## src/rtl/ctrl_sequencer.sv

```systemverilog
// Microcode control sequencer: T-state counter plus combinational decode of
// step, opcode and flags into the bus control strobes of the 8-bit CPU.
module ctrl_sequencer #(
   parameter int OPC_W         = 4,
   parameter int STEP_W        = 3,
   parameter int HALT_ON_UNDEF = 0
) (
   input  logic              clk,
   input  logic              clr_n,
   input  logic [OPC_W-1:0]  opcode,
   input  logic              flag_c,
   input  logic              flag_z,
   output logic [STEP_W-1:0] step,
   output logic              halted,
   output logic              hlt,
   output logic              co_n,
   output logic              mi_n,
   output logic              ro_n,
   output logic              ri_n,
   output logic              io_n,
   output logic              ii_n,
   output logic              ai_n,
   output logic              ao_n,
   output logic              eo_n,
   output logic              bi_n,
   output logic              oi_n,
   output logic              j_n,
   output logic              fi_n,
   output logic              ce,
   output logic              su
);

   typedef enum logic [STEP_W-1:0] {T0, T1, T2, T3, T4} t_step_e;

   localparam logic [OPC_W-1:0] OP_NOP = OPC_W'(4'h0);
   localparam logic [OPC_W-1:0] OP_LDA = OPC_W'(4'h1);
   localparam logic [OPC_W-1:0] OP_ADD = OPC_W'(4'h2);
   localparam logic [OPC_W-1:0] OP_SUB = OPC_W'(4'h3);
   localparam logic [OPC_W-1:0] OP_STA = OPC_W'(4'h4);
   localparam logic [OPC_W-1:0] OP_LDI = OPC_W'(4'h5);
   localparam logic [OPC_W-1:0] OP_JMP = OPC_W'(4'h6);
   localparam logic [OPC_W-1:0] OP_JC  = OPC_W'(4'h7);
   localparam logic [OPC_W-1:0] OP_JZ  = OPC_W'(4'h8);
   localparam logic [OPC_W-1:0] OP_OUT = OPC_W'(4'hE);
   localparam logic [OPC_W-1:0] OP_HLT = OPC_W'(4'hF);

   t_step_e step_q, step_nx;
   logic    halted_q, halted_nx;
   logic    is_undef, halt_op, last;

   always_ff @(posedge clk) begin
      if (!clr_n) begin
         step_q   <= T0;
         halted_q <= 1'b0;
      end else begin
         step_q   <= step_nx;
         halted_q <= halted_nx;
      end
   end

   always_comb begin
      is_undef = 1'b0;
      case (opcode)
         OP_NOP, OP_LDA, OP_ADD, OP_SUB, OP_STA, OP_LDI,
         OP_JMP, OP_JC, OP_JZ, OP_OUT, OP_HLT: is_undef = 1'b0;
         default:                              is_undef = 1'b1;
      endcase
      halt_op = (opcode == OP_HLT) || (is_undef && (HALT_ON_UNDEF != 0));
   end

   always_comb begin
      co_n = 1'b1; mi_n = 1'b1; ro_n = 1'b1; ri_n = 1'b1; io_n = 1'b1;
      ii_n = 1'b1; ai_n = 1'b1; ao_n = 1'b1; eo_n = 1'b1; bi_n = 1'b1;
      oi_n = 1'b1; j_n  = 1'b1; fi_n = 1'b1;
      ce   = 1'b0; su   = 1'b0; hlt  = 1'b0;
      last      = 1'b0;
      step_nx   = t_step_e'(step_q + 1'b1);
      halted_nx = halted_q;

      if (halted_q) begin
         step_nx = T0;
      end else begin
         case (step_q)
            T0: begin
               co_n = 1'b0; mi_n = 1'b0;
            end
            T1: begin
               ro_n = 1'b0; ii_n = 1'b0; ce = 1'b1;
            end
            T2: begin
               last = 1'b1;
               case (opcode)
                  OP_LDA, OP_ADD, OP_SUB, OP_STA: begin
                     io_n = 1'b0; mi_n = 1'b0; last = 1'b0;
                  end
                  OP_LDI: begin io_n = 1'b0; ai_n = 1'b0; end
                  OP_JMP: begin io_n = 1'b0; j_n  = 1'b0; end
                  OP_JC:  begin io_n = ~flag_c; j_n = ~flag_c; end
                  OP_JZ:  begin io_n = ~flag_z; j_n = ~flag_z; end
                  OP_OUT: begin ao_n = 1'b0; oi_n = 1'b0; end
                  default: hlt = halt_op;
               endcase
               if (halt_op) halted_nx = 1'b1;
            end
            T3: begin
               last = 1'b1;
               case (opcode)
                  OP_LDA: begin ro_n = 1'b0; ai_n = 1'b0; end
                  OP_STA: begin ao_n = 1'b0; ri_n = 1'b0; end
                  OP_ADD, OP_SUB: begin
                     ro_n = 1'b0; bi_n = 1'b0; last = 1'b0;
                  end
                  default: ;
               endcase
            end
            T4: begin
               last = 1'b1;
               if (opcode == OP_ADD || opcode == OP_SUB) begin
                  eo_n = 1'b0; ai_n = 1'b0; fi_n = 1'b0;
                  su   = (opcode == OP_SUB);
               end
            end
            default: last = 1'b1;
         endcase
         if (last) step_nx = T0;
      end

      // Reset overrides the decode so nothing drives the bus during clear.
      if (!clr_n) begin
         co_n = 1'b1; mi_n = 1'b1; ro_n = 1'b1; ri_n = 1'b1; io_n = 1'b1;
         ii_n = 1'b1; ai_n = 1'b1; ao_n = 1'b1; eo_n = 1'b1; bi_n = 1'b1;
         oi_n = 1'b1; j_n  = 1'b1; fi_n = 1'b1;
         ce   = 1'b0; su   = 1'b0; hlt  = 1'b0;
      end
   end

   assign step   = step_q;
   assign halted = halted_q;

endmodule

```

## config.mk

```make
export PLATFORM = asap7
export DESIGN_NAME = ctrl_sequencer
export DESIGN_NICKNAME = d
export VERILOG_FILES = /design/src/rtl/ctrl_sequencer.sv
export SDC_FILE = /design/constraint.sdc
export NUM_CORES = 1
export LEC_CHECK = 0
export BUFFER_PORTS_ARGS = -buffer_cell BUFx4_ASAP7_75t_R
export CAP_MARGIN = 20
export CORE_AREA = 1 1 5.1 5.3
export CORNER = TC
export DETAILED_ROUTE_END_ITERATION = 16
export DIE_AREA = 0 0 6.1 6.3
export PLACE_DENSITY_LB_ADDON = 0.3
export SYNTH_ARGS = -nofsm -noshare
export SYNTH_HDL_FRONTEND = slang
export SYNTH_SLANG_ARGS = --single-unit
export TNS_END_PERCENT = 1
```

## constraint.sdc

```tcl
# times in ps, capacitances in fF
create_clock -name clk -period 245 [get_ports clk]
set_input_delay 12.25 -clock clk [delete_from_list [all_inputs] [get_ports clk]]
set_output_delay 12.25 -clock clk [all_outputs]
set_load 1 [all_outputs]
```

==> flow_metrics.tcl, run 1 <==
set metrics [dict create \
    hold_start "clr_n" \
    ctsHtreeMaxLevel 1 \
    syn_area_per_cell_um2 0.104 \
    netSwitchingFraction_pct 33.4 \
    slowest_stage "DFFHQNx1" \
    cts_buffers 3 \
    fin_util_pct 69.6 \
    reg2reg_depth 4 \
    areaGrowthSynthToFinish_pct 58.5 \
    synth_area_leader_cell "DFFHQNx1" \
    power_density_nw_per_um2 7990 \
    timing.hold.worst_endpoint "halted$_SDFF_PN0_" \
    dr_wl_m4_um 22 \
    fillCellCount 105 \
    p_switching_uw 30.5 \
    worstPathCellList "XOR2x2 -> OR4x1 -> OR3x1 -> AO21x1 -> BUFx4" \
    drt_first_pass_iters 3 \
    die_h_um 6.30 \
    p_leak_nw 12.4 \
    first_global_vias 714 \
    dpl_cell_area_um2 10.4 \
    ys_types 25 \
    layout.nets 109 \
    finalInstanceArea_um2 11.4 \
    diodes 0 \
    critPathMaxStageDelay_ps 55 \
    period_share_pct 98.1 \
    combPwrFrac_pct 49.3 \
    fp-row-count 15 \
    path_buf_inv 1 \
    setup_viol 0 \
    ff2ff_setup_slack_ps 37 \
    maxSlewViolCount 0 \
    r2r_start "step[1]$_SDFF_PP0_" \
    routed.top_layer "M5" \
    startpoint_type "flop" \
    pwr-share-seq_pct 28.3 \
    fin_crit_ps 240 \
    synth_area_um2 7.20 \
    grt_use_total_pct 5.71 \
    initial_core_util_pct 43.9 \
    ioPinCount 28 \
    yosysWarnings 1 \
    wl_per_cell_um 1.32 \
    finalHoldViolations 0 \
    synthXorXnorAreaFrac_pct 6.68 \
    path_depth 5 \
    synth-simple-area-share_pct 48.6 \
    vias_per_cell 5.62 \
    synth_fp_nets 77 \
    drt-m2-wl_um 54 \
    synth_top_area_share_pct 16.2 \
    route.final.wire_length_um 170 \
    cp.arrival_ps 228 \
    rr_endpoint "halted$_SDFF_PN0_" \
    die-area_um2 38.4 \
    layout-drive-gt1-share_pct 57.6 \
    holdPathStages 2 \
    clk_pin_slew_worst_paths_ps 11 \
    p_clk_share_pct 22.4 \
    cts_buffer_depth 2 \
    grt_remaining_overflow 0 \
    synth-seq-cells 4 \
    yosysSeqAreaShare_pct 16.2 \
    ir_worst_vdd_mv 1.62 \
    wl_m3_um 79 \
    grt_pass1_wl_um 275 \
    synthAdderAreaFrac_pct 0 \
    netlist_instances 69 \
    cp_top_family "simple AND/OR/NAND/NOR gates" \
    status "finished, final reports clean" \
    cp_data_required_time_ps 233 \
    synth_comb_area_leader "simple AND/OR/NAND/NOR gates" \
    synth-compound-area-share_pct 10.1 \
    worst_pin_slew_ps 48.2 \
    path_max_fanout 2 \
    drt_iter0_markers 17 \
    fin_skew_ps 1.70 \
    root_buffer "BUFx2" \
    drc 0 \
    worstSetupPathType "reg -> out" \
    portBuffers 27 \
    core-area_um2 16.4 \
    synth.area.top_cells "DFFHQNx1 16%, AND3x1 7.3%, NAND2x1 7.3%" \
    insertion_delay_ps 35 \
    synthFlopType "DFFHQNx1" \
    clkSinkCount 4 \
    fp.dieW_um 6.10 \
    hold_buffers 0 \
    cts_tree "built" \
    gp_congestion 0.490 \
    rsz0062_at_grt "yes" \
    end_kind "output port" \
    async_flop_share_pct 0 \
    p_int_uw 60.7 \
    drv_cap 0 \
    vias 725 \
    hold_path.class "in -> reg" \
    ant_nets 0 \
    grt_max_degree 14 \
    hpwl_um 133 \
    max_freq_mhz 4160 \
    slew-limit-headroom_pct 84.9 \
]
==> power groups by stage <==
| stage | clock network, mW | registers (mW) | logic, mW |
|---|---|---|---|
| global route | 0.0213 | 0.0260 | 0.0469 |
| CTS | 0.0205 | 0.0258 | 0.0444 |
| detailed placement | 0 | 0.0258 | 0.0415 |
| finish | 0.0204 | 0.0258 | 0.0450 |
| global placement | 0 | 0.0256 | 0.0414 |
| floorplan | 0 | 0.0235 | 0.0316 |
==> registers in the layout, indices dropped and copies added (netlist names) <==
signal  cells
step        3
halted      1
==> routing by layer <==
metal / track usage (%) / up-vias
M4: 2.98 / 17
M1: - / 298
M7: 0 / -
M5: 4.57 / 0
M2: 10.1 / 365
M6: 0 / 0
M3: 10.6 / 45
==> layout by cell type (no fill, tap or decap) <==
master and instances:
INVx3 1, AND3x1 4, BUFx4 25, BUFx3 7, XOR2x2 2, XNOR2x2 1
NAND3x1 1, AO32x1 1, DFFHQNx1 3, OR4x1 5, AND4x1 3, BUFx4f 1
AND3x4 2, BUFx2 3, OA21x2 2, AND2x2 5, AND5x1 2, INVx2 3
OR2x2 1, AND3x2 1, AND5x2 1, AO21x1 2, NOR2x1 1, INVx1 8
OR3x1 2, BUFx6f 1, OR5x1 2, OAI21x1 2, DFFHQNx2 1, NAND2x1 6
==> how the worst max path moves through the flow <==
stage | startpoint | to | slack, ps
after global routing | step[2]$_SDFF_PP0_ | bi_n | -3
after floorplan | step[0]$_SDFF_PP0_ | ai_n | 47
final | step[0]$_SDFF_PP0_ | ai_n | 5
after detailed placement | step[2]$_SDFF_PP0_ | hlt | 33
after global placement | step[2]$_SDFF_PP0_ | hlt | 32
after CTS | step[2]$_SDFF_PP0_ | hlt | -0.09
==> stage by stage <==
step           setup WS, ps  instances  setup TNS, ps  power [mW]  hold WS [ps]
2_1_floorplan          47.0         69              0      0.0551          15.3
3_3_place_gp           32.1        122              0      0.0670          43.7
3_5_place_dp           32.6        122              0      0.0673          43.8
4_1_cts             -0.0885        128        -0.0885      0.0907          6.90
5_1_grt               -3.49        129          -10.9      0.0942          6.73
6_report               4.63        129              0      0.0912          7.35
==> Yosys cell counts (3+ instances only) <==
| cell | instances |
|---|---|
| INVx1 | 9 |
| AND3x1 | 6 |
| NAND2x1 | 6 |
| AND2x2 | 5 |
| OR4x1 | 5 |
| DFFHQNx1 | 4 |
| AND4x1 | 3 |
| AND5x1 | 3 |
| BUFx2 | 3 |
| BUFx6f | 3 |
==> layout make-up <==
type	instances	area [um^2]	share of cell area (%)
clock buffers	3	0.219	1.92
inverters	12	0.598	5.24
multi-input cells	46	5.12	44.8
flip-flops and latches	4	1.18	10.3
well taps	30	0.875	7.66
repair buffers	34	3.43	30.0
==> timing repair <==
action                     4_1_cts  5_1_grt
setup endpoints to repair        7        8
pin swaps                        4        5
setup buffers                    3        1
gates resized for setup          6        4
==> logic make-up (layout without fill, tap and decap cells) <==
family          count (synthesis)  count (layout)
xor+xnor                        3               3
buf+inv                        19              49
compound gates                  7               7
simple gates                   36              36
flops                           4               4
No activity file was read; power rests on OpenSTA's default activity.
==> run 2, diff against run 1 <==
- clock period: 245 -> 235 ps (I/O delays scaled with it)
==> run 2 against run 1 <==
Compared with the run above: the run now ends with negative setup slack unresolved; flip-flop and latch count did not move; wire length fell by 3.5%; register-to-register slack got worse by 11 ps; highest routed layer unchanged; final cell count rose by 0.78%; clock skew fell by 0.48 ps; sequential share of layout area fell by 0.30 points; sequential power rose by 2%; die area did not move; utilization rose by 2.0 points; via count fell by 2.8%; worst hold slack barely moved.
==> flow_metrics.tcl, run 2 (synthesis results as in run 1) <==
set metrics [dict create \
    worstSetupPathType "reg -> out" \
    layout.nets 110 \
    status "finished with violations" \
    path_max_fanout 2 \
    wl_per_cell_um 1.26 \
    first_global_vias 726 \
    r2r_start "step[0]$_SDFF_PP0_" \
    max_freq_mhz 4150 \
    fp.dieW_um 6.10 \
    layout-drive-gt1-share_pct 57.0 \
    power_density_nw_per_um2 8530 \
    cp_data_required_time_ps 223 \
    vias_per_cell 5.42 \
    cts_tree "built" \
    portBuffers 27 \
    diodes 0 \
    ir_worst_vdd_mv 2.02 \
    final_common_cell "BUFx4" \
    setup_tns_ps -6.37 \
    hold_start "clr_n" \
    setup_viol 2 \
    reg2reg_depth 5 \
    drc 0 \
    root_buffer "BUFx2" \
    grt_max_degree 14 \
    cts_buffer_depth 2 \
    drv_cap 0 \
    die_h_um 6.30 \
    grt_use_total_pct 5.56 \
    timing.hold.worst_endpoint "halted$_SDFF_PN0_" \
    hpwl_um 130 \
    ctsHtreeMaxLevel 1 \
    fin_crit_ps 241 \
    ff2ff_setup_slack_ps 26 \
    violations "negative setup slack" \
    placed_cells 123 \
    slew-limit-headroom_pct 88.2 \
    core-area_um2 16.4 \
    setup_ws_ps -5.78 \
    grt_remaining_overflow 0 \
    startpoint_type "flop" \
    finalHoldViolations 0 \
    ant_nets 0 \
    p_leak_nw 12.9 \
    drt_first_pass_iters 2 \
    grt_pass1_wl_um 278 \
    ioPinCount 28 \
    rsz0062_at_grt "yes" \
    areaGrowthSynthToFinish_pct 63.1 \
    end_kind "output port" \
    maxSlewViolCount 0 \
    period_share_pct 102 \
    fp-row-count 15 \
    holdPathStages 2 \
    cp.arrival_ps 229 \
    hold_ws_ps 7.37 \
    cts_buffers 3 \
    fin_skew_ps 1.22 \
    vias 705 \
    clkSinkCount 4 \
    largest_reg_flops 3 \
    route.final.wire_length_um 164 \
    hold_buffers 0 \
    mostFrequentLayoutCells "23 x BUFx4, 9 x INVx1, 6 x NAND2x1, 6 x BUFx3, 5 x OR4x1" \
    rr_endpoint "halted$_SDFF_PN0_" \
    gp_congestion 0.472 \
    worst_pin_slew_ps 37.8 \
    die-area_um2 38.4 \
    hold_path.class "in -> reg" \
    clk_pin_slew_worst_paths_ps 9 \
    insertion_delay_ps 34 \
    initial_core_util_pct 43.9 \
    drt_iter0_markers 5 \
    final_cells 130 \
]
[run 2: cell count changes in the layout (fill, tap and decap cells not counted), sizes merged]
cell and change:
BUF +1
[run 2: how the worst max path moves through the flow]
stage | start | end | slack [ps] | depth (start not counted)
after floorplan | step[0]$_SDFF_PP0_ | ai_n | 38 | 5
after global placement | step[1]$_SDFF_PP0_ | su | 21 | 4
after detailed placement | step[1]$_SDFF_PP0_ | su | 22 | 4
after CTS | step[0]$_SDFF_PP0_ | ao_n | -2 | 6
after global routing | step[0]$_SDFF_PP0_ | ai_n | -11 | 5
final | step[0]$_SDFF_PP0_ | ai_n | -6 | 5
[run 2: power breakdown]
part | internal, mW | total, mW | switching, mW
clock network | 0.0128 | 0.0206 | 0.00780
logic | 0.0312 | 0.0535 | 0.0223
registers | 0.0237 | 0.0262 | 0.00252
[run 2: routing by layer]
layer / global-route usage, % / wire, um / vias to the layer above
M7: 0 / 0 / -
M6: 0 / 0 / 0
M5: 3.26 / 10 / 0
M4: 2.98 / 22 / 15
M3: 11.5 / 79 / 50
M2: 9.39 / 51 / 340
M1: - / - / 300
[run 2: metrics by stage]
| stage | utilization (%) | setup slack (ps) | total power [mW] | area [um^2] |
|---|---|---|---|---|
| detailed placement | 63.6 | 21.5 | 0.0699 | 10.4 |
| floorplan | - | 37.5 | 0.0574 | 7.20 |
| CTS | 69.9 | -2.36 | 0.0970 | 11.5 |
| global route | 71.6 | -11.4 | 0.104 | 11.8 |
| finish | 71.6 | -5.78 | 0.100 | 11.8 |
| global placement | 63.6 | 21.5 | 0.0700 | 10.4 |
[run 2: worst max-delay path, cell delays in order, from the launching register on]
cell,delay (ps)
DFFHQNx1,59
XOR2x2,33
OR4x1,33
OR3x1,28
AO21x1,23
BUFx4f,18
[run 2: repair_timing]
item,CTS,global route
pin swaps,7,4
setup buffers,4,0
setup endpoints to repair,8,11
gates resized for setup,7,8
[run 2: final cells by class]
type / instances / area [um^2]
well taps: 30 / 0.875
fillers: 98 / 4.65
clock buffers: 3 / 0.219
multi-input cells: 46 / 5.23
flip-flops and latches: 4 / 1.18
repair buffers: 35 / 3.63
inverters: 12 / 0.612
==> run 3, diff against run 2 <==
- ABC_AREA: unset -> 1
- CORE_AREA: 1 1 5.1 5.3 -> unset
- CORE_UTILIZATION: unset -> 48
- DIE_AREA: 0 0 6.1 6.3 -> unset
==> run 3 against run 2 <==
Compared with the run above: the run still ends with negative setup slack unresolved; count of clock-buffer cells in the layout is the same; cell area grew 16%; sequential share of layout area shrank 1.2 points; highest routed layer unchanged; largest power group unchanged; critical path type unchanged; critical path depth grew 1; final cell count grew 17%; clock skew grew 1.1 ps; maximum frequency grew 2.2%; sequential power grew 22%.
==> flow_metrics.tcl, run 3 <==
set metrics [dict create \
    synth-simple-area-share_pct 53.7 \
    synthAdderAreaFrac_pct 0 \
    yosysMostFrequentCell "NAND2x1" \
    p_leak_nw 14.6 \
    cts_buffer_depth 2 \
    clk_pin_slew_worst_paths_ps 12 \
    mostFrequentLayoutCells "24 x BUFx4, 14 x BUFx3, 10 x NAND2x1" \
    synth_area_leader_cell "DFFHQNx1" \
    route.final.wire_length_um 198 \
    fin_crit_ps 236 \
    slew-limit-headroom_pct 84.5 \
    use_m3_pct 12.9 \
    fillCellCount 84 \
    power_density_nw_per_um2 10300 \
    path_max_fanout 3 \
    core-area_um2 16.6 \
    grt_max_degree 8 \
    setup_viol 2 \
    worstSetupPathType "reg -> out" \
    largest_reg_flops 3 \
    diodes 0 \
    root_buffer "BUFx2" \
    post-place-ws_ps 11.8 \
    synth_area_um2 8.38 \
    ant_nets 0 \
    hold_ws_ps 3.80 \
    synth_fp_nets 88 \
    cp_data_required_time_ps 223 \
    final_common_cell "BUFx4" \
    fp-row-count 15 \
    top_usage_layer "M2" \
    netlist_instances 80 \
    finalHoldViolations 0 \
    layout-drive-gt1-share_pct 58.2 \
    cts_tree "built" \
    drt_iter0_markers 14 \
    ioPinCount 28 \
    die_h_um 6.18 \
    seq_area_um2 1.21 \
    clkSinkCount 4 \
    areaGrowthSynthToFinish_pct 63.0 \
    vias_per_cell 5.39 \
    synth-seq-cells 4 \
    synthXorXnorAreaFrac_pct 1.91 \
    layout.nets 132 \
    grt_pass1_wl_um 331 \
    maxSlewViolCount 0 \
    setup_ws_ps -0.657 \
    drc 0 \
    gr-usage-m2_pct 14.5 \
    grt_remaining_overflow 0 \
    async_flop_share_pct 0 \
    fp.dieW_um 6.18 \
    multi_input_area_um2 6.28 \
    synthFlopType "DFFHQNx1" \
    ir_worst_vdd_mv 3.15 \
    vias 820 \
    synth_top_area_share_pct 13.9 \
    hold_path.class "in -> reg" \
    yosysSeqAreaShare_pct 13.9 \
    insertion_delay_ps 36 \
    synth-compound-area-share_pct 16.5 \
    fin_skew_ps 2.37 \
    initial_core_util_pct 50.4 \
    portBuffers 27 \
    synthTopCellsByCount "12 x NAND2x1, 10 x INVx1, 10 x NOR2x1, 6 x AOI21x1, 6 x OR3x1" \
    ctsHtreeMaxLevel 1 \
    drv_cap 0 \
    first_global_vias 792 \
    startpoint_type "flop" \
    synth.area.top_cells "DFFHQNx1 14%, NAND2x1 13%, NOR2x1 10%" \
    status "finished with violations" \
    cp.arrival_ps 224 \
    die-area_um2 38.2 \
    yosysWarnings 1 \
    gp_congestion 0.494 \
    gr-usage-m4_pct 5.39 \
    rsz0062_at_grt "yes" \
    worst_pin_slew_ps 49.5 \
    max_freq_mhz 4240 \
    drt_first_pass_iters 2 \
    hpwl_um 148 \
    cts_buffers 3 \
    ys_types 25 \
    grt_use_total_pct 7.12 \
    period_share_pct 100 \
    syn_area_per_cell_um2 0.105 \
    wl_per_cell_um 1.30 \
    synth_comb_area_leader "simple AND/OR/NAND/NOR gates" \
    end_kind "output port" \
    violations "negative setup slack" \
]
==> run 3: layer usage <==
| layer | wire length (um) | vias to the layer above |
|---|---|---|
| M1 | - | 332 |
| M2 | 71 | 423 |
| M3 | 89 | 50 |
| M4 | 29 | 15 |
| M5 | 8 | 0 |
| M6 | 0 | 0 |
| M7 | 0 | - |
==> run 3: final timing paths <==
path	start	to	slack (ps)	depth (start not counted)
worst max-delay path	step[2]$_SDFF_PP0_	ai_n	-0.7	6
worst min-delay path	clr_n	halted$_SDFF_PN0_	4	3
worst max register to register	step[1]$_SDFF_PP0_	halted$_SDFF_PN0_	37	5
worst min register to register	halted$_SDFF_PN0_	halted$_SDFF_PN0_	75	2
==> run 3: cell type report <==
cell class              instances  area share, %
multi-input cells              57           46.0
repair buffers                 41           29.7
flip-flops and latches          4           8.86
inverters                      17           7.47
well taps                      30           6.40
clock buffers                   3           1.60
==> run 3: through the flow <==
step / cells / TNS (ps) / area (um^2) / utilization [%] / power [mW]
CTS: 147 / -14.9 / 13.1 / 78.6 / 0.134
finish: 152 / -0.683 / 13.7 / 82.2 / 0.141
global route: 152 / -37.9 / 13.7 / 82.2 / 0.146
detailed placement: 136 / 0 / 11.9 / 71.5 / 0.101
floorplan: 80 / 0 / 8.38 / - / 0.0772
global placement: 136 / 0 / 11.9 / 71.5 / 0.100
==> run 3: cell families (layout without fill, tap and decap cells) <==
family | Yosys count | after routing
buffers and inverters | 19 | 61
DFF | 4 | 4
xor gates and xnor gates | 1 | 1
AOI/OAI and AO/OA | 13 | 13
and+or+nand+nor | 43 | 43
==> run 3: repair_timing <==
action,4_1_cts,5_1_grt
gates cloned,0,0
setup endpoints to repair,11,11
pin swaps,6,6
hold buffers,0,0
setup buffers,8,5
gates resized for setup,9,7
==> run 3: critical path: stages, from the launching register on <==
cell	delay, ps
DFFHQNx2	65
BUFx3	27
BUFx3	21
NOR2x1	14
AO21x1	24
NAND3x1	10
BUFx4	26
==> run 3: power breakdown <==
| group | leakage [nW] | internal (mW) | total (mW) | switching, mW |
|---|---|---|---|---|
| Clock | 0.205 | 0.0129 | 0.0222 | 0.00931 |
| Sequential | 1.05 | 0.0257 | 0.0319 | 0.00618 |
| Combinational | 13.4 | 0.0429 | 0.0866 | 0.0437 |
| Total | 14.6 | 0.0815 | 0.141 | 0.0592 |
